==> src/rtl/i2s_sample_tx.sv <==
// I2S transmitter: takes stereo sample pairs over valid/ready and shifts them out
// as BCLK/LRCLK/SDATA derived from clk, with a per-frame strobe and underrun flag.
module i2s_sample_tx #(
    parameter int unsigned BITS     = 16,
    parameter int unsigned BCLK_DIV = 4
) (
    input  logic            clk,
    input  logic            reset,
    input  logic [BITS-1:0] sample_l,
    input  logic [BITS-1:0] sample_r,
    input  logic            sample_valid,
    output logic            sample_ready,
    output logic            frame_start,
    output logic            underrun,
    output logic            i2s_bclk,
    output logic            i2s_lrclk,
    output logic            i2s_sdata
);

    localparam int unsigned FW    = 2 * BITS;
    localparam int unsigned DIV_W = (BCLK_DIV > 1) ? $clog2(BCLK_DIV) : 1;
    localparam int unsigned IDX_W = $clog2(FW);

    typedef enum logic {
        BUF_EMPTY = 1'b0,
        BUF_FULL  = 1'b1
    } buf_state_t;

    buf_state_t        buf_state;
    buf_state_t        buf_state_nxt;
    logic [DIV_W-1:0]  div_cnt;
    logic [IDX_W-1:0]  bit_idx;
    logic [FW-1:0]     frame_word;
    logic [FW-1:0]     buf_word;
    logic [FW-1:0]     last_word;

    logic              div_wrap_c;
    logic              fall_c;
    logic              load_c;
    logic              accept_c;
    logic [IDX_W-1:0]  idx_next_c;
    logic [IDX_W-1:0]  sel_c;

    // BCLK falls when the divider wraps while BCLK is high; the frame reloads when bit_idx wraps
    assign div_wrap_c = (div_cnt == DIV_W'(BCLK_DIV - 1));
    assign fall_c     = div_wrap_c && i2s_bclk;
    assign idx_next_c = (bit_idx == IDX_W'(FW - 1)) ? '0 : bit_idx + IDX_W'(1);
    assign load_c     = fall_c && (idx_next_c == '0);
    assign accept_c   = sample_valid && (buf_state == BUF_EMPTY);
    // Slot k carries frame bit FW-k, giving the one-BCLK I2S delay behind LRCLK
    assign sel_c      = IDX_W'(FW - 32'(idx_next_c));

    always_comb begin
        buf_state_nxt = buf_state;
        case (buf_state)
            BUF_EMPTY: if (accept_c) buf_state_nxt = BUF_FULL;
            BUF_FULL:  if (load_c)   buf_state_nxt = BUF_EMPTY;
            default:   buf_state_nxt = BUF_EMPTY;
        endcase
    end

    always_ff @(posedge clk) begin
        if (reset) begin
            buf_state <= BUF_EMPTY;
        end else begin
            buf_state <= buf_state_nxt;
        end
    end

    always_ff @(posedge clk) begin
        if (reset) begin
            div_cnt      <= '0;
            bit_idx      <= IDX_W'(FW - 1);
            frame_word   <= '0;
            buf_word     <= '0;
            last_word    <= '0;
            sample_ready <= 1'b1;
            frame_start  <= 1'b0;
            underrun     <= 1'b0;
            i2s_bclk     <= 1'b0;
            i2s_lrclk    <= 1'b1;
            i2s_sdata    <= 1'b0;
        end else begin
            div_cnt      <= div_wrap_c ? '0 : div_cnt + DIV_W'(1);
            sample_ready <= (buf_state_nxt == BUF_EMPTY);
            frame_start  <= load_c;
            underrun     <= load_c && (buf_state == BUF_EMPTY);

            if (div_wrap_c) begin
                i2s_bclk <= ~i2s_bclk;
            end

            if (accept_c) begin
                buf_word <= {sample_l, sample_r};
            end

            if (fall_c) begin
                bit_idx   <= idx_next_c;
                i2s_lrclk <= (idx_next_c >= IDX_W'(BITS));
                if (load_c) begin
                    // Slot 0 still carries the outgoing frame's right LSB
                    i2s_sdata <= frame_word[0];
                    if (buf_state == BUF_FULL) begin
                        frame_word <= buf_word;
                        last_word  <= buf_word;
                    end else begin
                        frame_word <= last_word;
                    end
                end else begin
                    i2s_sdata <= frame_word[sel_c];
                end
            end
        end
    end

endmodule
==> config.mk <==
export PLATFORM = asap7
export DESIGN_NAME = i2s_sample_tx
export DESIGN_NICKNAME = d
export VERILOG_FILES = /design/src/rtl/i2s_sample_tx.sv
export SDC_FILE = /design/constraint.sdc
export NUM_CORES = 1
export LEC_CHECK = 0
export BUFFER_PORTS_ARGS = -buffer_cell BUFx2_ASAP7_75t_R
export CAP_MARGIN = 5
export CORE_UTILIZATION = 35
export CORNER = BC
export DETAILED_ROUTE_END_ITERATION = 8
export PLACE_DENSITY_LB_ADDON = 0.12
export SLEW_MARGIN = 20
export SYNTH_ARGS = -nofsm -noshare
export SYNTH_HDL_FRONTEND = slang
export SYNTH_SLANG_ARGS = --single-unit
export TNS_END_PERCENT = 10
==> constraint.sdc <==
# times in ps, capacitances in fF
create_clock -name clk -period 370 [get_ports clk]
set_input_delay 18.5 -clock clk [delete_from_list [all_inputs] [get_ports clk]]
set_output_delay 18.5 -clock clk [all_outputs]
set_load 0.5 [all_outputs]
==> asap7_excerpts/config.mk <==
# From asap7/config.mk (excerpt)
# A value set with ?= is a default, which the design's own settings replace.
export DONT_USE_CELLS          = *x1p*_ASAP7* *xp*_ASAP7*
export DONT_USE_CELLS          += SDF* ICG*
export IO_PLACER_H             ?= M4
export IO_PLACER_V             ?= M5
export PLACE_DENSITY ?= 0.60
export MIN_ROUTING_LAYER       ?= M2
export MIN_CLK_ROUTING_LAYER   ?= M4
export MAX_ROUTING_LAYER       ?= M7
==> asap7_excerpts/tech.lef <==
# From asap7/lef/asap7_tech_1x_201209.lef (excerpt)
LAYER M1
  TYPE ROUTING ;
  DIRECTION VERTICAL ;
  PITCH 0.036 ;
  WIDTH 0.018 ;
END M1
LAYER M2
  TYPE ROUTING ;
  DIRECTION HORIZONTAL ;
  WIDTH 0.018 ;
  PITCH 0.045 0.036 ;
END M2
LAYER M3
  TYPE ROUTING ;
  DIRECTION VERTICAL ;
  PITCH 0.036 ;
  WIDTH 0.018 ;
END M3
LAYER M4
  TYPE ROUTING ;
  DIRECTION HORIZONTAL ;
  PITCH 0.048 ;
  WIDTH 0.024 ;
END M4
LAYER M5
  TYPE ROUTING ;
  DIRECTION VERTICAL ;
  PITCH 0.048 ;
  WIDTH 0.024 ;
END M5
LAYER M6
  TYPE ROUTING ;
  DIRECTION HORIZONTAL ;
  PITCH 0.064 ;
  WIDTH 0.032 ;
END M6
LAYER M7
  TYPE ROUTING ;
  DIRECTION VERTICAL ;
  PITCH 0.064 ;
  WIDTH 0.032 ;
  TYPE ROUTING ;
  DIRECTION VERTICAL ;
END M7
# From asap7/lef/asap7sc7p5t_28_R_1x_220121a.lef (excerpt)
SITE asap7sc7p5t
  CLASS CORE ;
  SIZE 0.054 BY 0.270 ;
END asap7sc7p5t
==> asap7_excerpts/setRC.tcl <==
# From asap7/setRC.tcl (excerpt)
# kohm/um and fF/um, for estimates until the routed wires are extracted.
set_layer_rc -layer M2 -resistance 4.62311E-02 -capacitance 1.84542E-01
set_layer_rc -layer M3 -resistance 3.63251E-02 -capacitance 1.53955E-01
set_layer_rc -layer M4 -resistance 2.03083E-02 -capacitance 1.89434E-01
set_layer_rc -layer M5 -resistance 1.93005E-02 -capacitance 1.71593E-01
set_layer_rc -layer M6 -resistance 1.18619E-02 -capacitance 1.76146E-01
set_layer_rc -layer M7 -resistance 1.25311E-02 -capacitance 1.47030E-01
set_wire_rc -signal -resistance 3.23151E-02 -capacitance 1.73323E-01
set_wire_rc -clock -resistance 5.13971E-02 -capacitance 1.44549E-01
==> asap7_excerpts/cells.lib <==
/* Excerpt of the cell library that the flow read, with its values unchanged. It holds, for a
   selection of cell families, the type with the most total area after synthesis of run 1. It also
   covers part of the worst setup path after layout of run 1. Some of that path's arcs have their
   delay table, in full. The other tables are samples, cut to their first index points. All files
   have the units and conditions of the first. Everything else is left out. */
/* asap7/lib/NLDM/asap7sc7p5t_INVBUF_RVT_FF_nldm_220122.lib.gz */
library (asap7sc7p5t_INVBUF_RVT_FF_nldm_211120) {
  delay_model : table_lookup;
  capacitive_load_unit (1,ff);
  leakage_power_unit : "1pW";
  time_unit : "1ps";
  voltage_unit : "1V";
  nom_temperature : 0;
  nom_voltage : 0.77;
  operating_conditions (PVT_0P77V_0C) {
    process : 1;
    temperature : 0;
    voltage : 0.77;
  }
  cell (INVx1_ASAP7_75t_R) {
    area : 0.04374;
    leakage_power () {
      value : 32.6162;
    }
    pin (Y) {
      direction : output;
      function : "!A";
    }
    pin (A) {
      direction : input;
      capacitance : 0.683716;
      rise_capacitance : 0.683678;
      fall_capacitance : 0.683716;
    }
  }
}
/* asap7/lib/NLDM/asap7sc7p5t_OA_RVT_FF_nldm_211120.lib.gz */
library (asap7sc7p5t_OA_RVT_FF_nldm_211120) {
  cell (OA211x2_ASAP7_75t_R) {
    area : 0.11664;
    leakage_power () {
      value : 109.87;
    }
    pin (Y) {
      direction : output;
      function : "(A1 * B * C) + (A2 * B * C)";
    }
    pin (A1) {
      direction : input;
      capacitance : 0.541166;
      rise_capacitance : 0.536639;
      fall_capacitance : 0.541166;
    }
    pin (A2) {
      direction : input;
      capacitance : 0.570419;
      rise_capacitance : 0.570067;
      fall_capacitance : 0.570419;
    }
    pin (B) {
      direction : input;
      capacitance : 0.437017;
      rise_capacitance : 0.437017;
      fall_capacitance : 0.430291;
    }
    pin (C) {
      direction : input;
      capacitance : 0.447261;
      rise_capacitance : 0.447261;
      fall_capacitance : 0.439142;
    }
  }
}
/* asap7/lib/NLDM/asap7sc7p5t_SIMPLE_RVT_FF_nldm_211120.lib.gz */
library (asap7sc7p5t_SIMPLE_RVT_FF_nldm_250407) {
  lu_table_template (delay_template_7x7) {
    variable_1 : input_net_transition;
    variable_2 : total_output_net_capacitance;
  }
  cell (NAND2x1_ASAP7_75t_R) {
    area : 0.08748;
    cell_leakage_power : 73.0228;
    leakage_power () {
      value : 73.0228;
    }
    pin (Y) {
      direction : output;
      function : "(!A) + (!B)";
    }
    pin (A) {
      direction : input;
      capacitance : 1.07898;
      rise_capacitance : 1.07898;
      fall_capacitance : 1.04531;
    }
    pin (B) {
      direction : input;
      capacitance : 1.08055;
      rise_capacitance : 1.07894;
      fall_capacitance : 1.08055;
    }
  }
  cell (OR4x2_ASAP7_75t_R) {
    area : 0.11664;
    pin (Y) {
      direction : output;
      function : "(A) + (B) + (C) + (D)";
      timing () {
        related_pin : "D";
        timing_sense : positive_unate;
        timing_type : combinational;
        cell_fall (delay_template_7x7) {
          index_1 ("5, 10, 20, 40, 80, 160, 320");
          index_2 ("1.44, 2.88, 5.76, 11.52, 23.04, 46.08, 92.16");
          values ( \
            "31.6042, 34.883, 40.1276, 48.715, 63.5289, 91.0191, 144.699", \
            "32.4115, 35.6892, 40.9294, 49.5161, 64.3388, 91.8198, 145.517", \
            "33.878, 37.1541, 42.398, 50.9912, 65.8296, 93.2851, 147.001", \
            "36.5125, 39.7872, 45.0362, 53.6431, 68.4778, 95.9595, 149.639", \
            "40.348, 43.728, 49.1391, 57.9138, 72.9152, 100.441, 154.157", \
            "46.912, 50.4229, 55.989, 64.9699, 80.2001, 108.002, 161.838", \
            "59.0881, 62.8772, 68.7907, 78.2543, 93.878, 121.819, 175.719" \
          );
        }
      }
    }
    pin (A) {
      direction : input;
      capacitance : 0.656953;
      rise_capacitance : 0.656953;
      fall_capacitance : 0.655805;
    }
    pin (B) {
      direction : input;
      capacitance : 0.61397;
      rise_capacitance : 0.602273;
      fall_capacitance : 0.61397;
    }
    pin (C) {
      direction : input;
      capacitance : 0.611683;
      rise_capacitance : 0.599487;
      fall_capacitance : 0.611683;
    }
    pin (D) {
      direction : input;
      capacitance : 0.629715;
      rise_capacitance : 0.616013;
      fall_capacitance : 0.629715;
    }
  }
}
/* asap7/lib/NLDM/asap7sc7p5t_SEQ_RVT_FF_nldm_220123.lib */
library (asap7sc7p5t_SEQ_RVT_FF_nldm_220123) {
  lu_table_template (delay_template_7x7) {
    variable_1 : input_net_transition;
    variable_2 : total_output_net_capacitance;
  }
  power_lut_template (passive_power_template_7x1) {
    variable_1 : input_transition_time;
  }
  cell (DFFHQNx1_ASAP7_75t_R) {
    area : 0.2916;
    leakage_power () {
      value : 150.698;
    }
    pin (QN) {
      direction : output;
      function : "IQN";
      timing () {
        related_pin : "CLK";
        timing_sense : non_unate;
        timing_type : rising_edge;
        cell_fall (delay_template_7x7) {
          index_1 ("5, 10, 20, 40, 80, 160, 320");
          index_2 ("0.72, 1.44, 2.88, 5.76, 11.52, 23.04, 46.08");
          values ( \
            "32.221, 35.789, 41.5655, 50.4255, 65.2031, 92.4605, 145.878", \
            "33.746, 37.3171, 43.095, 51.954, 66.7169, 93.9906, 147.409", \
            "36.461, 40.0331, 45.8049, 54.6668, 69.46, 96.7046, 150.123", \
            "40.3932, 43.9543, 49.7248, 58.5865, 73.3693, 100.627, 154.045", \
            "45.564, 49.1282, 54.8955, 63.7651, 78.5317, 105.809, 159.231", \
            "52.3004, 55.8437, 61.6145, 70.4879, 85.2735, 112.537, 165.966", \
            "60.604, 64.1543, 69.9242, 78.7897, 93.5819, 120.861, 174.31" \
          );
        }
      }
    }
    pin (CLK) {
      direction : input;
      capacitance : 0.52201;
      rise_capacitance : 0.517449;
      fall_capacitance : 0.52201;
      internal_power () {
        when : "(!D * !QN)";
        fall_power (passive_power_template_7x1) {
          index_1 ("5, 10");
          values ( \
            "0.729938, 0.724046" \
          );
        }
      }
    }
    pin (D) {
      direction : input;
      capacitance : 0.62135;
      rise_capacitance : 0.62135;
      fall_capacitance : 0.619256;
    }
    ff (IQN,IQNN) {
      clocked_on : "CLK";
      next_state : "!D";
    }
  }
}
=== Cells and area after synthesis of run 1, for the excerpt's cell types ===
{| class="wikitable"
|+ Cells by type
! library cell !! number !! area of all instances (um^2)
|-
| DFFHQNx1 || 77 || 22.453
|-
| OA211x2 || 73 || 8.515
|-
| NAND2x1 || 94 || 8.223
|-
| INVx1 || 44 || 1.925
|-
| OR4x2 || 1 || 0.117
|-
| other types (18) || 58 || 5.774
|-
| total || 347 || 47.006
|}

=== Cell delays on the worst setup path of the routed design of run 1 ===
With extracted wires. A load is pins plus wire; the timer also models wire resistance, so a delay can differ from the table's value at that load.

* Kind: register to register
* Launch clock arrival: 46.1 ps

{| class="wikitable"
|+ Arc by arc
! library cell !! arc !! transitions !! input wire delay (ps) !! slew at the input (ps) !! load capacitance (fF) !! cell delay (ps) !! arrival at the output (ps)
|-
| DFFHQNx1 || CLK to QN || rise to fall || 0.0 || 16.5 || 3.66 || 47.1 || 93.2
|-
| OR3x2 || C to Y || fall to fall || 0.1 || 29.2 || 6.24 || 36.5 || 129.8
|-
| OR4x2 || D to Y || fall to fall || 0.7 || 23.3 || 3.17 || 38.0 || 168.6
|-
| OR3x2 || C to Y || fall to fall || 0.2 || 17.2 || 3.58 || 30.5 || 199.3
|-
| OR2x2 || B to Y || fall to fall || 0.3 || 16.4 || 35.01 || 50.2 || 249.7
|-
| NAND2x1 || B to Y || fall to rise || 20.7 || 119.0 || 0.64 || 21.3 || 291.8
|-
| OA211x2 || B to Y || rise to rise || 0.1 || 23.2 || 0.65 || 22.1 || 313.9
|}

* Arrival: 314.0 ps
* Data required time: 408.6 ps
* Setup slack: 94.7 ps

==> results of run 1 <==
==> cell type report <==
cell class	count	area, sq um
clock buffer	14	1.76
tap	84	2.45
sequential	77	22.5
timing repair buffer	105	7.77
fill	685	74.1
multi-input combinational	202	20.6
inverter	44	1.92
==> cell usage after synthesis <==
master and count:
XNOR2x2_ASAP7_75t_R 1, AND2x2_ASAP7_75t_R 5, AND3x1_ASAP7_75t_R 1, OR3x4_ASAP7_75t_R 1, OR5x1_ASAP7_75t_R 4, NAND2x1_ASAP7_75t_R 94
OR4x2_ASAP7_75t_R 1, OR3x2_ASAP7_75t_R 2, DFFHQNx1_ASAP7_75t_R 77, BUFx2_ASAP7_75t_R 18, NOR2x1_ASAP7_75t_R 4, OR2x2_ASAP7_75t_R 2
AND4x1_ASAP7_75t_R 1, OAI21x1_ASAP7_75t_R 2, OA211x2_ASAP7_75t_R 73, OR2x4_ASAP7_75t_R 1, AO21x1_ASAP7_75t_R 5, BUFx12f_ASAP7_75t_R 1
BUFx6f_ASAP7_75t_R 2, AO33x2_ASAP7_75t_R 4, XOR2x2_ASAP7_75t_R 1, INVx1_ASAP7_75t_R 44, BUFx3_ASAP7_75t_R 3
==> stage by stage <==
stage / cell area, sq um / power [mW] / cells / hold WS [ps] / setup slack, ps
2_1_floorplan: 47.0 / 0.388 / 347 / 15.8 / 132
3_3_place_gp: 50.7 / 0.401 / 451 / 38.4 / 99.5
3_5_place_dp: 50.7 / 0.401 / 451 / 38.1 / 96.7
4_1_cts: 55.4 / 0.625 / 505 / 0.0230 / 99.2
5_1_grt: 56.9 / 0.644 / 526 / 0.0243 / 85.3
6_report: 56.9 / 0.626 / 526 / 2.29 / 94.7
==> power by group <==
group,leakage [nW],switching (mW),internal (mW)
clock,1.46,0.103,0.119
combinational,22.5,0.0257,0.0387
sequential,12.3,0.0107,0.328
total,36.3,0.140,0.486
==> final timing paths <==
path                    startpoint                    endpoint  cells after the start
max          div_cnt[0]$_SDFF_PP0_  last_word[17]$_SDFFE_PP0P_                      6
min                   sample_l[13]   buf_word[29]$_SDFFE_PP0P_                      3
max reg2reg  div_cnt[0]$_SDFF_PP0_  last_word[17]$_SDFFE_PP0P_                      6
min reg2reg  i2s_bclk$_SDFFE_PP0P_       i2s_bclk$_SDFFE_PP0P_                      2
==> placed cells by master, fill, tap and decap left out, types with 2 or more instances in the layout <==
cell type	netlist	routed
BUFx2_ASAP7_75t_R	18	103
NAND2x1_ASAP7_75t_R	94	93
DFFHQNx1_ASAP7_75t_R	77	77
OA211x2_ASAP7_75t_R	73	73
INVx1_ASAP7_75t_R	44	44
BUFx4_ASAP7_75t_R	0	9
AND2x2_ASAP7_75t_R	5	5
AO21x1_ASAP7_75t_R	5	5
NOR2x1_ASAP7_75t_R	4	4
AO33x2_ASAP7_75t_R	4	4
OR5x1_ASAP7_75t_R	4	4
BUFx12_ASAP7_75t_R	0	3
BUFx3_ASAP7_75t_R	3	3
OR3x2_ASAP7_75t_R	2	2
OAI21x1_ASAP7_75t_R	2	2
OR2x2_ASAP7_75t_R	2	2
==> per-layer routing <==
metal / GRT usage (%) / vias up / share of wire, %
M1: - / 1347 / -
M2: 13.0 / 1679 / 44
M3: 10.8 / 90 / 46
M4: 2.13 / 35 / 5.1
M5: 3.17 / 0 / 4.6
M6: 0 / 0 / 0
M7: 0 / - / 0
==> sequential cells by signal (all words and copies together), names as in the netlist, 2 cells and up <==
signal,cells
bit_idx,4
div_cnt,2
buf_word,32
last_word,32
==> critical path, delay by kind of cell, from the launching register on <==
family	cells	cell delay [ps]
AOI/OAI and AO/OA	1	22
DFF	1	47
and+or+nand+nor	5	177
==> cell families (layout without fill, tap and decap cells) <==
family | after synthesis | in the layout
compound gates | 84 | 84
xor+xnor | 2 | 2
buf+inv | 68 | 163
flops | 77 | 77
simple gates | 116 | 116
==> impl_metrics.csv, run 1 <==
group,metric,value,unit
critical_path,rrSetupSlack,95,ps
sta,hold_viol,0,
clock_network,cts_tree,"built",
synthesis,combinational_family_with_the_most_area_after_synthesis,"simple AND/OR/NAND/NOR gates",
sta,finalMaxSlewViolations,0,
synthesis,synth-xor-area-share,0.682,%
route,detail_route.drc_violations,0,
sta,rsz0062_at_grt,"false",
placement,gp_routability_congestion,0.538,
global_route,grt_pass1_wl,1350,um
global_route,largest_net_degree_at_the_start_of_global_routing,70,
route,total_routed_length,820,um
critical_path,worstPathRequired,409,ps
floorplanning,die_outline_area,185,sq um
floorplanning,num_rows,42,
job,max-cap-violations,0,
power,irDropWorstVdd,0.00245,V
critical_path,class_of_the_most_critical_setup_path,"reg -> reg",
clock_network,cts_root_buffer,"BUFx4_ASAP7_75t_R",
outcome,status,"completed",
synthesis,synthCells,347,
layout,n_antenna_cell,0,
critical_path,cp.arrival,314,ps
critical_path,path_common_cell,"OR3x2_ASAP7_75t_R",
synthesis,post_synthesis_simple_gate_area_fraction,22.1,%
floorplanning,initial_core_util,35.9,%
route,detail_route.iter0.violations,139,
power,cellLeakagePower,36.3,nW
sta,layout_worst_path_cycle_share,74.4,%
critical_path,slowest_cell_delay_on_critical_path,50,ps
route,wire_per_inst,1.56,um
global_route,grt_pass1_vias,3021,
synthesis,yosys_register_bits,77,
synthesis,synth-seq-area-share,47.8,%
global_route,globalRoute.totalOverflow,0,
clock_network,clk_latency,47,ps
synthesis,synth.cell_area,47.0,sq um
sta,final.min_clock_period,275,ps
layout,postLayoutCoreUtil,43.4,%
synthesis,synth_compound_gate_area_share,20.8,%
synthesis,syn_avg_cell_area,0.135,sq um
route,routedLengthm2,362,um
sta,timing.max_slew.rel_slack,58.3,%
synthesis,synth.distinct_cells,23,
critical_path,timing.critical_path.slowest_stage_cell,"OR2x2_ASAP7_75t_R",
sta,max_clock_freq,3630,MHz
hold_path,hold_path.class,"in -> reg",
synthesis,yosys-top-cells-area,"DFFHQNx1_ASAP7_75t_R (48%), OA211x2_ASAP7_75t_R (18%), NAND2x1_ASAP7_75t_R (17%), INVx1_ASAP7_75t_R (4.1%), BUFx2_ASAP7_75t_R (2.8%)",
layout,nNetsFinal,474,
sta,fin_setup_tns,0,ps
synthesis,yosys.area_share.adder,0,%
route,drtAntennaViolNets,0,
route,drtPass1Iterations,4,
critical_path,worstSetupEndpointType,"flop",
route,vias_per_cell,5.99,
floorplanning,floorplan.die.width,13.6,um
critical_path,worst_setup_path_start_kind,"flop",
layout,synthToLayoutAreaGrowth,21.1,%
floorplanning,ios,41,
synthesis,yosys.area.top_type,"DFFHQNx1_ASAP7_75t_R",
synthesis,syn-num-nets,382,
sta,skew,2.65,ps
sta,least_margin_pin_slew,133,ps
critical_path,cp_max_fo,36,
clock_network,cts_hold_buffers,40,
clock_network,cts_setup_buffers,0,
clock_network,clock-sinks,77,
global_route,grt_util_all_layers,5.89,%
layout,layout-drive-gt1-share,47.7,%
clock_network,cts_htree_levels,3,
clock_network,clock_tree.buffer_depth,2,
route,routed-via-count,3151,
clock_network,cts-buffers-inserted,9,
synthesis,synthDominantCellAreaShare,47.8,%
critical_path,crit_path_cell_trace,"OR3x2, OR4x2, OR3x2, OR2x2, NAND2x1, OA211x2",
synthesis,synth_warnings,1,
sta,setup_viol_count_final,0,
floorplanning,die_height,13.6,um
clock_network,post_cts_resized,0,
route,m4_length,42,um
route,route.m3.wl,377,um
clock_network,clkTransAtPathRegs,17,ps
placement,dp_hpwl,513,um
floorplanning,core_area,131,sq um
power,power_density,11000,nW/um^2
placement,buffers_on_ports,40,
Note: power is estimated with default switching activity, not from simulation.
==> run 2: changes to the inputs <==
==> constraint.sdc (replaced) <==
# times in ps, capacitances in fF
create_clock -name clk -period 230 [get_ports clk]
set_input_delay 11.5 -clock clk [delete_from_list [all_inputs] [get_ports clk]]
set_output_delay 11.5 -clock clk [all_outputs]
set_load 0.5 [all_outputs]
==> run 2 against run 1 <==
  * Core utilization is 1.2 points higher
  * Non-clock buffer count is 20 higher
  * Largest power group unchanged
  * Critical path depth is 1 higher
  * Critical path type unchanged
  * Count of clock-buffer cells in the layout is 1 higher
  * Clock power is 50% higher
  * Combinational power is 72% higher
  * Cell count is 4.0% higher
  * Wire length is 0.49% higher
  * First-iteration DRC count is 27% lower
  * Largest cell class unchanged
  * Sequential cell count stayed put
==> impl_metrics.csv, run 2 (same netlist as run 1, synthesis figures left out) <==
group,metric,value,unit
critical_path,cp_max_fo,17,
power,cellLeakagePower,38.2,nW
layout,final_design_area_no_fill,58.5,sq um
critical_path,timing.critical_path.slowest_stage_cell,"DFFHQNx1_ASAP7_75t_R",
power,pwr-share-clk,33.7,%
route,drtAntennaViolNets,0,
placement,dp_hpwl,546,um
global_route,largest_net_degree_at_the_start_of_global_routing,42,
route,detail_route.iter0.violations,102,
hold_path,min_delay_path_depth,5,
placement,buffers_on_ports,40,
global_route,grt_pass1_wl,1390,um
critical_path,path_common_cell,"OR3x2_ASAP7_75t_R",
sta,least_margin_pin_slew,72.8,ps
critical_path,worst_setup_path_start_kind,"flop",
layout,reg_top3,"buf_word (32), last_word (32), bit_idx (4)",
route,total_routed_length,824,um
hold_path,min_delay_worst_endpoint,"buf_state$_SDFF_PP0_",
power,power.net_switching,0.227,mW
sta,hold-worst-slack,5.61,ps
layout,n_antenna_cell,0,
sta,finalWorstSetupSlack,14.7,ps
outcome,status,"completed",
floorplanning,die_height,13.6,um
layout,layout-drive-gt1-share,50.1,%
sta,setup_viol_count_final,0,
critical_path,cp.arrival,254,ps
power,irDropWorstVdd,0.00429,V
floorplanning,die_outline_area,185,sq um
critical_path,worstPathRequired,269,ps
layout,layout_commonest_cell,"BUFx2_ASAP7_75t_R",
clock_network,cts-buffers-inserted,9,
sta,layout_worst_path_cycle_share,93.6,%
critical_path,rrSetupSlack,15,ps
placement,dpl_worst_slack,14.3,ps
route,routed-via-count,3259,
route,detail_route.drc_violations,0,
floorplanning,core_area,131,sq um
layout,synthToLayoutAreaGrowth,24.5,%
global_route,globalRoute.totalOverflow,0,
global_route,grt_pass1_vias,3267,
sta,rsz0062_at_grt,"false",
floorplanning,floorplan.die.width,13.6,um
power,part_of_the_power_in_registers,55.1,%
global_route,grt_util_all_layers,5.98,%
route,wire_per_inst,1.51,um
sta,hold_viol,0,
critical_path,crit_path_cell_trace,"OR3x2, OR4x2, OR3x2, OR2x2, BUFx6f, NAND2x1, OA211x2",
layout,nNetsFinal,494,
placement,gp_routability_congestion,0.539,
power,power_density,16800,nW/um^2
sta,timing.max_slew.rel_slack,77.3,%
clock_network,cts_htree_levels,3,
clock_network,clock-sinks,77,
layout,postLayoutCoreUtil,44.7,%
sta,finalMaxSlewViolations,0,
clock_network,cts_tree,"built",
power,internal_power,0.759,mW
layout,layout.cells.most_common_list,"BUFx2_ASAP7_75t_R (109), NAND2x1_ASAP7_75t_R (93), DFFHQNx1_ASAP7_75t_R (77)",
sta,final.min_clock_period,215,ps
job,max-cap-violations,0,
critical_path,r2r-start,"div_cnt[1]$_SDFF_PP0_",
clock_network,clock_tree.buffer_depth,2,
route,vias_per_cell,5.96,
hold_path,hold_path.class,"in -> reg",
clock_network,clk_latency,47,ps
route,drtPass1Iterations,4,
floorplanning,initial_core_util,35.9,%
placement,post_dp_cell_area,52.0,sq um
critical_path,worstSetupEndpointType,"flop",
critical_path,r2r-end,"last_word[11]$_SDFFE_PP0P_",
sta,skew,2.72,ps
critical_path,class_of_the_most_critical_setup_path,"reg -> reg",
floorplanning,num_rows,42,
clock_network,clkTransAtPathRegs,17,ps
critical_path,r2r.worst_path.cells,7,
sta,max_clock_freq,4650,MHz
clock_network,cts_root_buffer,"BUFx4_ASAP7_75t_R",
power,power_frac_comb,11.2,%
critical_path,slowest_cell_delay_on_critical_path,39,ps
power,switching_share,23.1,%
hold_path,worst_hold_startpoint,"reset",
floorplanning,ios,41,
==> run 2: through the flow <==
stage | cells | setup TNS, ps | total power [mW]
3_5_place_dp | 465 | 0 | 0.648
6_report | 547 | 0 | 0.986
3_3_place_gp | 465 | 0 | 0.647
2_1_floorplan | 347 | -78.2 | 0.624
4_1_cts | 547 | 0 | 0.995
5_1_grt | 547 | 0 | 1.02
==> run 2: how the worst max path moves through the flow <==
| stage | startpoint | end | slack (ps) | depth (start not counted) |
|---|---|---|---|---|
| after floorplan | div_cnt[0]$_SDFF_PP0_ | last_word[28]$_SDFFE_PP0P_ | -6 | 8 |
| final | div_cnt[1]$_SDFF_PP0_ | last_word[11]$_SDFFE_PP0P_ | 15 | 7 |
| after global placement | div_cnt[1]$_SDFF_PP0_ | last_word[25]$_SDFFE_PP0P_ | 16 | 7 |
| after detailed placement | i2s_bclk$_SDFFE_PP0P_ | last_word[11]$_SDFFE_PP0P_ | 14 | 7 |
| after CTS | i2s_bclk$_SDFFE_PP0P_ | last_word[11]$_SDFFE_PP0P_ | 16 | 7 |
| after global routing | div_cnt[1]$_SDFF_PP0_ | last_word[11]$_SDFFE_PP0P_ | 8 | 7 |
==> run 2: metal layers <==
layer | vias up | wire [um] | global-route usage [%] | share of wire [%]
M1 | 1388 | - | - | -
M2 | 1743 | 365 | 12.9 | 44
M3 | 91 | 385 | 11.4 | 47
M4 | 37 | 41 | 2.20 | 5.0
M5 | 0 | 33 | 2.85 | 4.0
M6 | 0 | 0 | 0 | 0
M7 | - | 0 | 0 | 0
==> run 2: power by group through the flow <==
stage | clock [mW] | sequential, mW | combinational [mW]
after floorplan | 0 | 0.561 | 0.0637
after global placement | 0 | 0.561 | 0.0858
after detailed placement | 0 | 0.561 | 0.0864
after CTS | 0.340 | 0.543 | 0.111
after global routing | 0.355 | 0.544 | 0.117
final | 0.332 | 0.543 | 0.111
==> run 2: cell type report <==
| class | instances | area [sq um] |
|---|---|---|
| clock buffers | 15 | 1.65 |
| fillers | 718 | 72.5 |
| inverters | 44 | 1.92 |
| multi-input cells | 202 | 20.6 |
| flip-flops and latches | 77 | 22.5 |
| well taps | 84 | 2.45 |
| repair buffers | 125 | 9.49 |
==> run 2: critical path: cells and delay by family (launching register included) <==
kind	cells	cell delay, ps
AO/OA/AOI/OAI	1	20
flip-flops	1	39
buffers and inverters	1	20
AND/OR/NAND/NOR	5	124
==> run 2: what timing repair did <==
item	in CTS	in global routing
setup buffers	0	0
resized for setup	0	0
hold buffers	67	0
endpoints found under the setup margin	0	0
hold endpoints to repair	40	0
==> run 3: changes to the inputs <==
--- a/config.mk
+++ b/config.mk
@@ -10,7 +10,8 @@
 export CORE_UTILIZATION = 35
 export CORNER = BC
 export DETAILED_ROUTE_END_ITERATION = 8
-export PLACE_DENSITY_LB_ADDON = 0.12
+export GPL_TIMING_DRIVEN = 0
+export PLACE_DENSITY = 0.52
 export SLEW_MARGIN = 20
 export SYNTH_ARGS = -nofsm -noshare
 export SYNTH_HDL_FRONTEND = slang
==> run 3 against run 2 <==
  * First-iteration DRC count fell by 48%
  * Power rose by 10%
  * Cell count is 2.7% higher
  * Core utilization rose by 1.5 points
  * Non-clock buffer count grew 14
  * Critical path type unchanged
  * Worst hold slack got worse by 0.79 ps
  * Sequential power is essentially flat
  * Count of clock-buffer cells in the layout increased by 1
  * Maximum frequency is 3.8% lower
==> impl_metrics.csv, run 3 (same netlist as run 1, synthesis figures left out) <==
group,metric,value,unit
critical_path,timing.critical_path.slowest_stage_cell,"DFFHQNx1_ASAP7_75t_R",
route,vias_per_cell,5.98,
global_route,grt_pass1_vias,3297,
floorplanning,num_rows,42,
route,wire_per_inst,1.68,um
route,total_routed_length,942,um
route,m4_length,53,um
layout,reg_top3,"buf_word (32), last_word (32), bit_idx (4)",
route,detail_route.drc_violations,0,
clock_network,clock-sinks,77,
sta,fin_setup_tns,0,ps
sta,hold-worst-slack,4.82,ps
critical_path,worstSetupEndpointType,"flop",
floorplanning,initial_core_util,35.9,%
clock_network,clk_latency,47,ps
critical_path,class_of_the_most_critical_setup_path,"reg -> reg",
power,power.net_switching,0.242,mW
critical_path,r2r-end,"last_word[20]$_SDFFE_PP0P_",
placement,gp_routability_congestion,0.577,
clock_network,clock_tree.buffer_depth,2,
power,power_density,18000,nW/um^2
global_route,grt_pass1_wl,1490,um
clock_network,cts_root_buffer,"BUFx4_ASAP7_75t_R",
critical_path,cp.arrival,263,ps
floorplanning,floorplan.die.width,13.6,um
critical_path,worst_setup_path_start_kind,"flop",
placement,dp_hpwl,640,um
critical_path,path_common_cell,"OR3x2_ASAP7_75t_R",
layout,nNetsFinal,508,
layout,layout-drive-gt1-share,51.5,%
critical_path,crit_path_cell_trace,"OR3x2, OR4x2, OR3x2, OR2x2, BUFx6f, BUFx12f, NAND2x1, OA211x2",
hold_path,hold_path.class,"in -> reg",
route,route.m3.wl,425,um
global_route,grt_util_all_layers,6.63,%
critical_path,rrSetupSlack,6,ps
critical_path,r2r.worst_path.cells,8,
power,irDropWorstVdd,0.00585,V
global_route,globalRoute.totalOverflow,0,
route,routed-via-count,3363,
outcome,status,"completed",
clock_network,cts-buffers-inserted,9,
layout,n_fill_cell,708,
sta,setup_viol_count_final,0,
critical_path,cp_max_fo,10,
layout,postLayoutCoreUtil,46.1,%
sta,max_clock_freq,4470,MHz
sta,hold_viol,0,
layout,layout.cells.most_common_list,"BUFx2_ASAP7_75t_R (125), NAND2x1_ASAP7_75t_R (94), DFFHQNx1_ASAP7_75t_R (77)",
placement,buffers_on_ports,40,
floorplanning,die_outline_area,185,sq um
power,switching_share,22.2,%
power,power_frac_comb,10.4,%
route,detail_route.iter0.violations,53,
sta,final.min_clock_period,224,ps
route,routedLengthm2,426,um
critical_path,r2r-start,"div_cnt[0]$_SDFF_PP0_",
clock_network,cts_htree_levels,3,
clock_network,cts_tree,"built",
sta,finalMaxSlewViolations,0,
critical_path,cp-endpoint,"last_word[20]$_SDFFE_PP0P_",
floorplanning,die_height,13.6,um
power,cellLeakagePower,40.7,nW
sta,timing.max_slew.rel_slack,75.6,%
sta,rsz0062_at_grt,"false",
critical_path,worstPathRequired,270,ps
critical_path,worst_setup_path_startpoint,"div_cnt[0]$_SDFF_PP0_",
global_route,largest_net_degree_at_the_start_of_global_routing,13,
sta,skew,2.36,ps
clock_network,clkTransAtPathRegs,18,ps
route,drtAntennaViolNets,0,
power,pwr-share-clk,39.6,%
sta,least_margin_pin_slew,78.2,ps
floorplanning,core_area,131,sq um
route,drtPass1Iterations,4,
power,part_of_the_power_in_registers,50.0,%
floorplanning,ios,41,
job,max-cap-violations,0,
layout,layout_commonest_cell,"BUFx2_ASAP7_75t_R",
sta,layout_worst_path_cycle_share,97.2,%
layout,n_antenna_cell,0,
layout,synthToLayoutAreaGrowth,28.6,%
critical_path,slowest_cell_delay_on_critical_path,45,ps
power,internal_power,0.846,mW
==> run 3: how the worst min path moves through the flow <==
stage | startpoint | endpoint | depth (start not counted)
floorplan | reset | frame_start$_SDFF_PP0_ | 1
global placement | reset | frame_start$_SDFF_PP0_ | 2
detailed placement | reset | frame_start$_SDFF_PP0_ | 2
CTS | reset | frame_start$_SDFF_PP0_ | 4
global route | sample_l[3] | buf_word[19]$_SDFFE_PP0P_ | 4
finish | reset | frame_start$_SDFF_PP0_ | 4
==> run 3: layer usage <==
metal  track usage (%)  up-vias  part of all wire (%)
M1                   -     1417                     -
M2                15.1     1803                    45
M3                12.3      107                    45
M4                2.35       36                   5.6
M5                2.92        0                   3.8
M6                   0        0                     0
M7                   0        -                     0
==> run 3: metrics by stage <==
stage | setup WS [ps] | cell area [sq um] | std cells | power, mW
floorplan | -5.93 | 47.0 | 347 | 0.624
global placement | -19.9 | 52.4 | 471 | 0.648
detailed placement | -20.0 | 52.4 | 471 | 0.649
CTS | 2.69 | 60.1 | 558 | 1.09
global route | 0.755 | 60.4 | 562 | 1.12
finish | 6.33 | 60.4 | 562 | 1.09
==> run 3: critical path, delay by kind of cell (launching register included) <==
kind	cells	cell delay (ps)
AO/OA/AOI/OAI	1	20
buffers and inverters	2	32
flip-flops	1	45
AND/OR/NAND/NOR	5	114
==> run 3: repair_timing <==
action | CTS | global route
hold buffers | 67 | 0
cloned | 0 | 1
endpoints found under the hold margin | 40 | 0
setup buffers | 4 | 3
pin swaps | 3 | 2
setup endpoints to repair | 28 | 21
resized for setup | 1 | 0
==> run 3: power by group through the flow <==
stage / sequential (mW) / clock, mW / combinational (mW)
after floorplan: 0.561 / 0 / 0.0637
after global placement: 0.563 / 0 / 0.0857
after detailed placement: 0.562 / 0 / 0.0863
after CTS: 0.544 / 0.436 / 0.111
after global routing: 0.544 / 0.452 / 0.120
final: 0.543 / 0.431 / 0.114
==> run 3: area by class of cell <==
type	count	area [sq um]	share of cell area (%)
inverters	44	1.92	3.18
clock buffers	16	2.29	3.79
multi-input cells	202	20.5	33.9
well taps	84	2.45	4.05
plain buffers	24	2.25	3.72
flip-flops and latches	77	22.5	37.2
repair buffers	115	8.57	14.2
